<file path="src/rtl/his_peak_reader_pkg.sv">
// Shared sizing and FSM encoding for the histogram peak reader.
package his_peak_reader_pkg;
   localparam int BIN_NUM_PER_HIS   = 16;
   localparam int PIXEL_NUM_PER_RAM = 4;
   localparam int RAM_ADDR          = 6;
   localparam int peakMax           = 8;
   localparam int Nb                = 4;
   localparam int PIX_W             = $clog2(PIXEL_NUM_PER_RAM);

   typedef enum logic [1:0] {
      IDLE  = 2'd0,
      ISSUE = 2'd1,
      DRAIN = 2'd2,
      FLUSH = 2'd3
   } state_t;
endpackage

</file>
<file path="src/rtl/his_peak_reader_max_tracker.sv">
// Running maximum over one pixel's bins; outputs already include the current input,
// so the last bin of a pixel is visible in the same cycle it is evaluated.
module his_max_tracker #(
   parameter int CNT_W = 8,
   parameter int BIN_W = 4
) (
   input  logic             clk,
   input  logic             res,
   input  logic             load_first,
   input  logic             valid_in,
   input  logic [CNT_W-1:0] count,
   input  logic [BIN_W-1:0] bin,
   output logic [CNT_W-1:0] max_count,
   output logic [BIN_W-1:0] max_bin
);
   logic [CNT_W-1:0] cur_count;
   logic [BIN_W-1:0] cur_bin;

   // Strict compare keeps the lowest bin on ties.
   always_comb begin
      max_count = cur_count;
      max_bin   = cur_bin;
      if (valid_in && (load_first || count > cur_count)) begin
         max_count = count;
         max_bin   = bin;
      end
   end

   always_ff @(posedge clk or posedge res) begin
      if (res) begin
         cur_count <= '0;
         cur_bin   <= '0;
      end else begin
         cur_count <= max_count;
         cur_bin   <= max_bin;
      end
   end
endmodule

</file>
<file path="src/rtl/his_peak_reader.sv">
// Scans every pixel histogram through RAM port b, reports the peak bin per pixel,
// and optionally zeroes each bin through port a one cycle behind the read.
module his_peak_reader
   import his_peak_reader_pkg::*;
#(
   parameter int BIN_NUM  = BIN_NUM_PER_HIS,
   parameter int PIX_NUM  = PIXEL_NUM_PER_RAM,
   parameter int BIN_W    = Nb,
   parameter int PIX_W    = his_peak_reader_pkg::PIX_W,
   parameter int RAM_ADDR = his_peak_reader_pkg::RAM_ADDR,
   parameter int CNT_W    = peakMax,
   parameter bit CLEAR_EN = 1'b1
) (
   input  logic                clk,
   input  logic                res,
   input  logic                start,
   input  logic [CNT_W-1:0]    counts,
   output logic [RAM_ADDR-1:0] raddr,
   output logic                rEnable,
   output logic                readFlag,
   output logic [RAM_ADDR-1:0] waddr,
   output logic                wEnable,
   output logic                writeFlag,
   output logic [CNT_W-1:0]    newCounts,
   output logic [PIX_W-1:0]    peakPixel,
   output logic [BIN_W-1:0]    peakBin,
   output logic [CNT_W-1:0]    peakCount,
   output logic                peakValid,
   output logic                busy,
   output logic                done
);
   localparam int                N    = BIN_NUM * PIX_NUM;
   localparam logic [RAM_ADDR-1:0] LAST = RAM_ADDR'(N - 1);

   state_t              state, nxt;
   logic [RAM_ADDR-1:0] addr_cnt, rd_addr;
   logic                rd_vld, issue, first_bin, last_bin;
   logic [CNT_W-1:0]    max_count;
   logic [BIN_W-1:0]    max_bin;

   assign issue = (state == ISSUE);

   always_ff @(posedge clk or posedge res) begin
      if (res) begin
         state    <= IDLE;
         addr_cnt <= '0;
      end else begin
         state    <= nxt;
         addr_cnt <= issue ? addr_cnt + 1'b1 : '0;
      end
   end

   always_comb begin
      nxt = state;
      case (state)
         IDLE:    if (start) nxt = ISSUE;
         ISSUE:   if (addr_cnt == LAST) nxt = DRAIN;
         DRAIN:   nxt = FLUSH;
         FLUSH:   nxt = IDLE;
         default: nxt = IDLE;
      endcase
   end

   assign raddr    = issue ? addr_cnt : '0;
   assign rEnable  = issue;
   assign readFlag = issue;
   assign busy     = (state != IDLE);
   assign done     = (state == FLUSH);

   // Delayed address names the bin whose data arrives on counts this cycle.
   always_ff @(posedge clk or posedge res) begin
      if (res) begin
         rd_vld  <= 1'b0;
         rd_addr <= '0;
      end else begin
         rd_vld  <= issue;
         rd_addr <= addr_cnt;
      end
   end

   assign first_bin = rd_vld && (rd_addr[BIN_W-1:0] == '0);
   assign last_bin  = rd_vld && (&rd_addr[BIN_W-1:0]);

   his_max_tracker #(.CNT_W(CNT_W), .BIN_W(BIN_W)) u_trk (
      .clk        (clk),
      .res        (res),
      .load_first (first_bin),
      .valid_in   (rd_vld),
      .count      (counts),
      .bin        (rd_addr[BIN_W-1:0]),
      .max_count  (max_count),
      .max_bin    (max_bin)
   );

   always_ff @(posedge clk or posedge res) begin
      if (res) begin
         peakValid <= 1'b0;
         peakPixel <= '0;
         peakBin   <= '0;
         peakCount <= '0;
      end else begin
         peakValid <= last_bin;
         if (last_bin) begin
            peakPixel <= rd_addr[RAM_ADDR-1 -: PIX_W];
            peakBin   <= max_bin;
            peakCount <= max_count;
         end
      end
   end

   // Clearing address k while reading k+1 keeps the two ports apart.
   assign wEnable   = CLEAR_EN && rd_vld;
   assign writeFlag = wEnable;
   assign waddr     = wEnable ? rd_addr : '0;
   assign newCounts = '0;
endmodule

</file>
<file path="config.mk">
export PLATFORM = ihp-sg13g2
export DESIGN_NAME = his_peak_reader
export DESIGN_NICKNAME = d
export VERILOG_FILES = /design/src/rtl/his_peak_reader_pkg.sv /design/src/rtl/his_peak_reader_max_tracker.sv /design/src/rtl/his_peak_reader.sv
export SDC_FILE = /design/constraint.sdc
export NUM_CORES = 1
export LEC_CHECK = 0
export CAP_MARGIN = 15
export CELL_PAD_IN_SITES_DETAIL_PLACEMENT = 0
export CELL_PAD_IN_SITES_GLOBAL_PLACEMENT = 1
export CORE_AREA = 18 18 109 112
export CTS_BUF_LIST = sg13g2_buf_8
export CTS_CLUSTER_DIAMETER = 50
export DETAILED_ROUTE_END_ITERATION = 8
export DIE_AREA = 0 0 127 130
export DONT_BUFFER_PORTS = 1
export PLACE_DENSITY = 0.79
export SYNTH_ARGS = -nofsm -noshare
export SYNTH_HDL_FRONTEND = slang
export SYNTH_SLANG_ARGS = --single-unit
</file>
<file path="constraint.sdc">
create_clock -name clk -period 2.9 [get_ports clk]
set_input_delay 0.145 -clock clk [delete_from_list [all_inputs] [get_ports clk]]
set_output_delay 0.145 -clock clk [all_outputs]
set_load 0.03 [all_outputs]
</file>
==> PnR_summary.wiki, run 1 <==
{| class="wikitable"
! Metric !! Value
|-
| Post-CTS Hold Fix Bufs || 0
|-
| Post-synthesis cell type with the largest combined area || sg13g2_dfrbpq_1
|-
| Worst vdd rail ir drop || about 3.3 mV
|-
| Post-layout nets || 245
|-
| Pwr dens || 607.9 nW/um^2
|-
| Placed wire-length estimate || about 5.2 mm
|-
| #FFs+latches synth || 42
|-
| Utilization of the core after routing || 49.40%
|-
| Number of inserted diodes || 0
|-
| Detailed-route via count || ~1500
|-
| DRC violations left || 0
|-
| Wire length of the first global-routing pass || between 10 and 15 mm
|-
| Setup WS post-layout || around 1200 ps
|-
| Final estimated routing congestion in global placement || roughly 0.49
|-
| Number of nets with antenna violations after routing || 0
|-
| Worst clock skew || 2.688 ps
|-
| Leading cell types by count after synthesis || 42 x sg13g2_dfrbpq_1, 18 x sg13g2_and2_1
|-
| Outcome || finished clean
|-
| Starting DRC count in detailed routing || around 90
|-
| Synthesis-to-finish area growth || 6.816%
|-
| Routed Metal4 length || about 110 um
|-
| Cells resized by post-CTS repair || 0
|-
| Cell total after placement || around 220
|-
| Std-Cell Rows || 24
|-
| Number of distinct library cell variants in the gate-level netlist after synthesis || 29
|-
| Normalized max-slew margin || 78.87%
|-
| Total setup buffers inserted after CTS || 0
|-
| Required @ worst endpoint || 2950 ps
|-
| RSZ-0062 raised after global routing || false
|-
| Final cell count without fillers || roughly 240
|-
| WS Path Type || reg2reg
|-
| TAP cells || 0
|-
| Die outline area || around 17000 sq um
|-
| Antenna violations before repair || 0
|-
| Initial cell density of the core || roughly 46%
|-
| Tmin final || roughly 1700 ps
|-
| Worst-Margin Slew || ~530 ps
|-
| Number of max-fanout violations in the final report || 0
|-
| Tightest Hold Check Type || in2reg
|-
| Share of synthesized area occupied by flip-flops and latches || a little over half
|-
| Root buffer cell || sg13g2_buf_8
|-
| Setup WS pre-CTS || between 1000 and 1500 ps
|-
| Clock latency reported for the late side of the worst-skew pair || approximately 170 ps
|-
| Highest fanout seen on the critical path || 8
|-
| Total detailed-routing wirelength || 6.799 mm
|-
| GRT Resource Usage Total || between 6 and 7%
|-
| Lkg Pwr || between 200 and 300 nW
|-
| Total number of H-tree levels || 3
|-
| Number of clock sinks || 42
|-
| Standard cell core area || around 8000 sq um
|-
| Number of endpoints with negative hold slack in the final report || 0
|-
| Number of top-level design ports || 52
|-
| Critical Path End Type || flip-flop
|-
| CTS tree || done
|-
| Cell count after synthesis || approximately 220
|-
| Portion of the clock cycle consumed by the worst path in the final layout || around three fifths
|-
| Routed length per placed instance || approximately 29 um
|-
| Mapped Area || 3807 sq um
|-
| Horizontal extent of the die || 127 um
|-
| Predominant post-synthesis flop cell || sg13g2_dfrbpq_1
|-
| Vertical die dimension || about 130 um
|-
| Arrival @ worst endpoint || about 1800 ps
|-
| Critical Path Source Type || flip-flop
|-
| Cell area reported after detailed placement || roughly 3800 sq um
|-
| Maximum count of clock buffers along a single path || 2
|-
| First-pass iteration count of the detailed router || 4
|-
| Reported max-cap violation count || 0
|-
| Fraction of final layout cells sized beyond drive strength 1 || ~5.9%
|-
| Total negative slack for setup checks || 0 ps
|-
| Sum of internal, switching and leakage power || ~2.5 mW
|-
| Total CTS buffers || 9
|-
| Mapped Avg Cell Area || roughly 17 sq um
|-
| Largest cells by area after synthesis || sg13g2_dfrbpq_1 54%, sg13g2_mux2_1 5.2%, sg13g2_and2_1 4.3%, sg13g2_o21ai_1 3.8%, sg13g2_buf_1 3.1%
|-
| DR vias/cell || ~6.2
|-
| Yosys top cell area share || between 50% and 60%
|-
| Number of slew-limit violations in the final report || 0
|-
| Fin area || between 4000 and 5000 sq um
|-
| Routed length on Metal2 || 3.635 mm
|-
| Dominant cell by count in the synthesized netlist || sg13g2_dfrbpq_1
|-
| Routed wire length on Metal3 || around 3 mm
|-
| Minimum hold slack || approximately 95 ps
|-
| Final setup fails || 0
|-
| Maximum frequency from static timing analysis || 578.0 MHz
|-
| Warning count from the yosys run || 1
|-
| Vias in the first global route || around 1600
|-
| Clock-pin slew on the worst setup and hold paths || 30 ps
|-
| Number of buffers inserted by port buffering || 0
|-
| Grt ovf || 0
|-
| Maximum number of pins on one net before global-route repair || 9
|}
## routing by layer
layer	part of all wire (%)	up-vias	GRT usage (%)
Metal2	53	669	15.30
Metal3	45	23	9.410
Metal5	0	-	0
Metal1	-	795	-
Metal4	1.6	0	0.02786
## layout by cell type, fill, tap and decap left out
cell / instances
sg13g2_o21ai_1: 16
sg13g2_inv_1: 22
sg13g2_or2_1: 2
sg13g2_nor4_1: 2
sg13g2_buf_1: 15
sg13g2_or4_1: 1
sg13g2_a21oi_2: 1
sg13g2_a221oi_1: 2
sg13g2_nand3_1: 10
sg13g2_a22oi_1: 5
sg13g2_nor2_1: 16
sg13g2_or3_2: 1
sg13g2_nand4_1: 10
sg13g2_nor2b_1: 3
sg13g2_xor2_1: 6
sg13g2_buf_8: 9
sg13g2_mux2_1: 11
sg13g2_and2_1: 18
sg13g2_tielo: 8
sg13g2_nor4_2: 2
sg13g2_nand2b_1: 7
sg13g2_nand2_1: 13
sg13g2_a21o_1: 1
sg13g2_nor3_1: 1
sg13g2_and4_1: 1
sg13g2_xnor2_1: 7
sg13g2_dfrbpq_1: 42
sg13g2_mux2_2: 1
sg13g2_a21oi_1: 5
## kinds of logic after synthesis
logic type,count (synthesis),synth area share (%)
other,1,0.1907
buffers and inverters,34,6.101
AND/OR/NAND/NOR,87,21.02
XOR/XNOR,13,4.957
AO/OA/AOI/OAI,30,7.908
flip-flops,42,54.05
multiplexers,12,5.768
## power breakdown
group / switching [mW] / total, mW / internal [mW]
Combinational: 0.422 / 0.709 / 0.287
Sequential: 0.224 / 1.38 / 1.16
Clock: 0.148 / 0.382 / 0.234
Total: 0.794 / 2.47 / 1.68
## area by class of cell
class,count,area [sq um]
fillers,491,4164
flip-flops and latches,42,2058
multi-input cells,142,1510
clock buffers,9,212.3
repair buffers,15,108.9
inverters,16,87.09
tie cells,8,58.06
clock inverters,6,32.66
## state kept, by name, summed over array words and instances (netlist names)
name / cells
addr_cnt: 6
peakBin: 4
peakCount: 8
peakPixel: 2
peakValid: 1
rd_addr: 6
state: 2
u_trk.cur_bin: 4
u_trk.cur_count: 8
wEnable: 1
## path summary, 6_finish.rpt
| check | slack (ps) | depth (start not counted) | start | endpoint |
|---|---|---|---|---|
| worst max-delay path | 1170 | 7 | wEnable | peakCount[5] |
| worst min-delay path | 90 | 2 | start | state[0] |
| worst max register to register | 1170 | 7 | wEnable | peakCount[5] |
| worst min register to register | 200 | 0 | addr_cnt[3] | rd_addr[3] |
| max in group asynchronous | 1840 | 4 | res | peakBin[2] |
| min in group asynchronous | 270 | 1 | res | u_trk.cur_count[6] |
## worst max-delay path, cell delays in order (launching register included)
cell	delay [ps]
sg13g2_dfrbpq_1	230
sg13g2_and2_1	230
sg13g2_nand4_1	400
sg13g2_inv_1	90
sg13g2_buf_1	210
sg13g2_buf_1	220
sg13g2_nand4_1	160
sg13g2_nand3_1	70
(Power assumes the default switching activity.)
==> run 2, diff against run 1 <==
==> constraint.sdc (replaced) <==
create_clock -name clk -period 1.7 [get_ports clk]
set_input_delay 0.085 -clock clk [delete_from_list [all_inputs] [get_ports clk]]
set_output_delay 0.085 -clock clk [all_outputs]
set_load 0.03 [all_outputs]
==> PnR_summary.wiki, run 2 (synthesis gave the netlist of run 1 again) <==
{| class="wikitable"
! Metric !! Value
|-
| Required @ worst endpoint || 1750 ps
|-
| Fraction of final layout cells sized beyond drive strength 1 || between 6 and 7%
|-
| Wire length of the first global-routing pass || 10.40 mm
|-
| Antenna violations before repair || 0
|-
| Tmin final || ~1400 ps
|-
| TAP cells || 0
|-
| Portion of the clock cycle consumed by the worst path in the final layout || around four fifths
|-
| Normalized max-slew margin || 86.08%
|-
| Internal power || about 2.9 mW
|-
| Worst clock skew || ~3.4 ps
|-
| Root buffer cell || sg13g2_buf_8
|-
| Seq pwr share || between 50% and 60%
|-
| Total detailed-routing wirelength || between 6 and 7 mm
|-
| Number of slew-limit violations in the final report || 0
|-
| Number of endpoints with negative hold slack in the final report || 0
|-
| Final setup fails || 0
|-
| Placed wire-length estimate || 5.032 mm
|-
| Standard cell core area || 8230 sq um
|-
| Initial cell density of the core || between 40% and 50%
|-
| Lkg Pwr || roughly 280 nW
|-
| Minimum hold slack || ~36 ps
|-
| Worst Hold Launch || start
|-
| Slowest stage cell, crit path || sg13g2_dfrbpq_1
|-
| Routed wire length on Metal3 || 2.824 mm
|-
| Switching pwr || approximately 1.3 mW
|-
| Total number of H-tree levels || 3
|-
| Std-Cell Rows || 24
|-
| Maximum number of pins on one net before global-route repair || 9
|-
| Post-layout nets || about 250
|-
| Cells along the critical path || xor2_1 -> nor4_1 -> a22oi_1 -> a21o_1 -> a21oi_2 -> mux2_1
|-
| DR vias/cell || approximately 6.0
|-
| Critical Path Source Type || flip-flop
|-
| Clk network pwr share || 15.3%
|-
| Clock latency reported for the late side of the worst-skew pair || approximately 170 ps
|-
| Horizontal extent of the die || between 100 and 150 um
|-
| Largest registers || peakCount: 8 flops, u_trk.cur_count: 8 flops
|-
| Routed length on Metal2 || ~3.5 mm
|-
| Total CTS buffers || 9
|-
| Most common cell after layout, fill and taps aside || sg13g2_dfrbpq_1
|-
| Maximum count of clock buffers along a single path || 2
|-
| Max stage delay on crit path || approximately 210 ps
|-
| Number of top-level design ports || 52
|-
| Total setup buffers inserted after CTS || 0
|-
| Starting DRC count in detailed routing || 76
|-
| DRC violations left || 0
|-
| Synthesis-to-finish area growth || 8.437%
|-
| Number of buffers inserted by port buffering || 0
|-
| Critical path startpoint || u_trk.cur_count[6]
|-
| Number of nets with antenna violations after routing || 0
|-
| Routed length per placed instance || roughly 26 um
|-
| WS Path Type || reg2reg
|-
| Crit path buf inv count || 0
|-
| GRT Resource Usage Total || 5.763%
|-
| Maximum frequency from static timing analysis || 721.8 MHz
|-
| Total negative slack for setup checks || 0 ps
|-
| Vertical die dimension || about 130 um
|-
| CTS tree || done
|-
| Worst-Margin Slew || between 300 and 400 ps
|-
| Number of clock sinks || 42
|-
| Arrival @ worst endpoint || between 1000 and 1500 ps
|-
| Top delay family on crit path || compound AO/OA/AOI/OAI gates
|-
| Logic pwr share || around 30%
|-
| Fill cell instance count of the final layout || ~480
|-
| Routed Metal4 length || approximately 70 um
|-
| Most used cells in the layout excluding fill and tap cells || 42 x sg13g2_dfrbpq_1, 22 x sg13g2_inv_1, 19 x sg13g2_buf_1
|-
| Outcome || finished clean
|-
| Number of max-fanout violations in the final report || 0
|-
| RSZ-0062 raised after global routing || false
|-
| Sw frac || between 30% and 40%
|-
| Pwr dens || roughly 1000 nW/um^2
|-
| Detailed-route via count || ~1500
|-
| Number of inserted diodes || 0
|-
| Vias in the first global route || approximately 1600
|-
| Reported max-cap violation count || 0
|-
| Grt ovf || 0
|-
| Tightest Hold Check Type || in2reg
|-
| Die outline area || around 17000 sq um
|-
| Final estimated routing congestion in global placement || just under 0.5
|-
| Slack of the worst reg-to-reg path || 310 ps
|-
| Critical Path End Type || flip-flop
|-
| Cells resized by post-CTS repair || 0
|-
| Highest fanout seen on the critical path || 6
|-
| First-pass iteration count of the detailed router || 4
|-
| Clock-pin slew on the worst setup and hold paths || approximately 30 ps
|-
| Worst vdd rail ir drop || between 5 and 6 mV
|-
| Post-CTS Hold Fix Bufs || 0
|-
| Start of the worst register-to-register path || u_trk.cur_count[6]
|}
==> run 2: cell types whose count changed in the layout (fill, tap and decap cells not counted) <==
| cell | previous run | this run |
|---|---|---|
| sg13g2_buf_8 | 9 | 10 |
| sg13g2_buf_1 | 15 | 19 |
| sg13g2_buf_2 | 0 | 1 |
==> run 2: power groups by stage <==
| stage | registers (mW) | logic [mW] | clock network (mW) |
|---|---|---|---|
| CTS | 2.36 | 1.23 | 0.669 |
| finish | 2.35 | 1.26 | 0.653 |
| detailed placement | 2.37 | 1.22 | 0 |
| global route | 2.41 | 1.40 | 0.715 |
| global placement | 2.36 | 1.22 | 0 |
| floorplan | 2.30 | 1.04 | 0 |
==> run 2: worst paths after layout <==
check,to,depth (start not counted)
worst max-delay path,u_trk.cur_count[7],6
worst min-delay path,state[0],2
worst max register to register,u_trk.cur_count[7],6
worst min register to register,rd_addr[3],0
max in group asynchronous,addr_cnt[3],3
min in group asynchronous,u_trk.cur_count[7],1
==> run 2: cell type report <==
type | count | area [sq um] | share of cell area (%)
Multi-Input combinational cell | 142 | 1510 | 36.57
Inverter | 16 | 87.09 | 2.110
Sequential cell | 42 | 2058 | 49.85
Clock inverter | 6 | 32.66 | 0.7912
Tie cell | 8 | 58.06 | 1.407
Clock buffer | 9 | 212.3 | 5.143
Timing Repair Buffer | 21 | 170.6 | 4.132
==> run 2: through the flow <==
stage / instances / worst slack (ps) / power [mW] / area [sq um] / util (%)
floorplan: 226 / 394.2 / 3.334 / 3857 / -
global placement: 228 / 176.4 / 3.580 / 3859 / 46.89
detailed placement: 228 / 136.0 / 3.597 / 3859 / 46.89
CTS: 243 / 127.4 / 4.264 / 4104 / 49.87
global route: 244 / 181.9 / 4.526 / 4128 / 50.15
finish: 244 / 314.6 / 4.261 / 4128 / 50.15
==> run 2: per-layer routing <==
layer | part of all wire, % | track usage (%) | vias up
Metal1 | - | - | 807
Metal2 | 55 | 14.71 | 634
Metal3 | 44 | 8.908 | 15
Metal4 | 1.1 | 0.02786 | 0
Metal5 | 0 | 0 | -
==> run 3, diff against run 2 <==
==> constraint.sdc (replaced) <==
create_clock -name clk -period 1.28 [get_ports clk]
set_input_delay 0.064 -clock clk [delete_from_list [all_inputs] [get_ports clk]]
set_output_delay 0.064 -clock clk [all_outputs]
set_load 0.03 [all_outputs]
==> PnR_summary.wiki, run 3 (synthesis gave the netlist of run 1 again) <==
{| class="wikitable"
! Metric !! Value
|-
| Routed wire length on Metal3 || around 3.0 mm
|-
| TAP cells || 0
|-
| DR vias/cell || 5.921
|-
| Number of endpoints with negative hold slack in the final report || 0
|-
| Worst Hold Launch || start
|-
| Slack of the worst reg-to-reg path || 20 ps
|-
| Maximum count of clock buffers along a single path || 2
|-
| Antenna violations before repair || 0
|-
| Seq pwr share || 52.4%
|-
| Total detailed-routing wirelength || ~7.0 mm
|-
| Detailed-route via count || 1575
|-
| Number of max-fanout violations in the final report || 0
|-
| Cell total after placement || 241
|-
| Routed Metal4 length || just over 70 um
|-
| Sw frac || 31.47%
|-
| Cells along the critical path || buf_2 -> nand2b_1 -> a221oi_1 -> buf_1 -> nor4_2 -> buf_4 -> nand4_1 -> nand3_1
|-
| Fill cell instance count of the final layout || roughly 470
|-
| Routed length on Metal2 || around 3.9 mm
|-
| Vertical die dimension || about 130 um
|-
| Most common cell after layout, fill and taps aside || sg13g2_dfrbpq_1
|-
| GRT Resource Usage Total || 6.034%
|-
| CTS tree || done
|-
| Number of buffers inserted by port buffering || 0
|-
| Clk network pwr share || approximately 14%
|-
| Instance count along the most critical hold path || 2
|-
| Post-CTS Hold Fix Bufs || 0
|-
| Horizontal extent of the die || 127 um
|-
| Internal power || 4.086 mW
|-
| Grt ovf || 0
|-
| Placed wire-length estimate || about 5.3 mm
|-
| Total area of sequential cells || around 2100 sq um
|-
| Post-layout nets || roughly 270
|-
| Final setup fails || 0
|-
| Slowest stage cell, crit path || sg13g2_dfrbpq_2
|-
| Most used cells in the layout excluding fill and tap cells || 34 x sg13g2_dfrbpq_1, 30 x sg13g2_buf_1, 22 x sg13g2_inv_1
|-
| Root buffer cell || sg13g2_buf_8
|-
| Normalized max-slew margin || between 80% and 90%
|-
| Worst clock skew || roughly 1.4 ps
|-
| Required @ worst endpoint || approximately 1300 ps
|-
| Portion of the clock cycle consumed by the worst path in the final layout || 98.25%
|-
| Logic pwr share || 33.1%
|-
| Final cell count without fillers || roughly 270
|-
| Maximum number of pins on one net before global-route repair || 9
|-
| Number of top-level design ports || 52
|-
| DRC violations left || 0
|-
| Clock-pin slew on the worst setup and hold paths || around 30 ps
|-
| Number of slew-limit violations in the final report || 0
|-
| Number of nets with antenna violations after routing || 0
|-
| Total CTS buffers || 9
|-
| Wire length of the first global-routing pass || 10.88 mm
|-
| Synthesis-to-finish area growth || 15.40%
|-
| Starting DRC count in detailed routing || roughly 90
|-
| Std-Cell Rows || 24
|-
| WS Path Type || reg2reg
|-
| Area taken by multi-input logic gates || roughly 1500 sq um
|-
| Sum of internal, switching and leakage power || just under 6 mW
|-
| Critical Path Source Type || flip-flop
|-
| Critical Path End Type || flip-flop
|-
| Die outline area || around 17000 sq um
|-
| Worst-Margin Slew || about 330 ps
|-
| Clock latency reported for the late side of the worst-skew pair || around 170 ps
|-
| Tightest Hold Check Type || in2reg
|-
| Highest fanout seen on the critical path || 8
|-
| Lkg Pwr || approximately 260 nW
|-
| Vias in the first global route || about 1600
|-
| Pwr dens || about 1400 nW/um^2
|-
| Outcome || finished clean
|-
| RSZ-0062 raised after global routing || true
|-
| Reported max-cap violation count || 0
|-
| Utilization of the core after routing || a little over half
|-
| Largest registers || peakCount: 8 flops, u_trk.cur_count: 8 flops
|-
| Arrival @ worst endpoint || 1310 ps
|-
| Switching pwr || between 1.5 and 2 mW
|-
| Standard cell core area || a little over 8000 sq um
|-
| Max stage delay on crit path || approximately 200 ps
|-
| First-pass iteration count of the detailed router || 4
|-
| End of the worst register-to-register path || peakCount[6]
|-
| Number of clock sinks || 42
|-
| Total number of H-tree levels || 3
|-
| Number of inserted diodes || 0
|-
| Routed length per placed instance || ~26 um
|-
| Fraction of final layout cells sized beyond drive strength 1 || about 16%
|-
| Total negative slack for setup checks || 0 ps
|-
| Final estimated routing congestion in global placement || a little under 0.5
|-
| Minimum hold slack || approximately 18 ps
|-
| Maximum frequency from static timing analysis || just under 800 MHz
|-
| Start of the worst register-to-register path || u_trk.cur_count[5]
|-
| Tmin final || around 1300 ps
|-
| Worst vdd rail ir drop || about 12 mV
|-
| Count of cells along the worst register-to-register path || 8
|-
| Hold EP || state[0]
|-
| Initial cell density of the core || between 40 and 50%
|}
-- run 3: cell type report --
class	count	area share, %
sequential	42	47.17
multi-input combinational	142	35.27
timing repair buffer	43	8.674
clock buffer	9	4.833
inverter	16	1.983
tie	8	1.322
clock inverter	6	0.7435
-- run 3: power groups by stage --
stage               clock (mW)  combinational (mW)  sequential (mW)
floorplan                    0                1.38             3.05
global placement             0                1.74             3.12
detailed placement           0                1.75             3.14
CTS                      0.887                1.76             3.12
global route             0.946                2.16             3.20
finish                   0.865                1.97             3.13
-- run 3: how the worst max path moves through the flow --
stage,slack [ps],endpoint,startpoint,depth (start not counted)
6_report,20,peakCount[6],u_trk.cur_count[5],8
5_1_grt,-100,peakCount[6],u_trk.cur_count[5],8
4_1_cts,-0.6,peakCount[6],u_trk.cur_count[5],7
3_5_place_dp,7,peakCount[6],u_trk.cur_count[5],7
3_3_place_gp,20,u_trk.cur_count[1],u_trk.cur_count[6],7
2_1_floorplan,10,peakCount[0],wEnable,6
-- run 3: critical path, delay by kind of cell (launching register included) --
| family | cells | cell delay (ps) |
|---|---|---|
| and+or+nand+nor | 4 | 480 |
| buffers and inverters | 3 | 380 |
| DFF | 1 | 200 |
| AOI/OAI and AO/OA | 1 | 80 |
-- run 3: metal layers --
layer | share of wire [%] | track usage, % | up-vias
Metal5 | 0 | 0 | -
Metal4 | 1.0 | 0 | 0
Metal3 | 43 | 9.629 | 22
Metal2 | 55 | 15.05 | 704
Metal1 | - | - | 849
-- run 3: what timing repair did --
item | 4_1_cts | 5_1_grt
pin swaps | 0 | 27
endpoints found under the setup margin | 1 | 22
setup buffers | 0 | 10
resized for setup | 0 | 29
cloned | 0 | 0
-- run 3: metrics by stage --
step | cell area [sq um] | worst slack [ps]
detailed placement | 3961 | 6.766
global placement | 3961 | 24.35
finish | 4393 | 22.41
CTS | 4206 | -0.6160
floorplan | 3859 | 11.99
global route | 4393 | -102.1
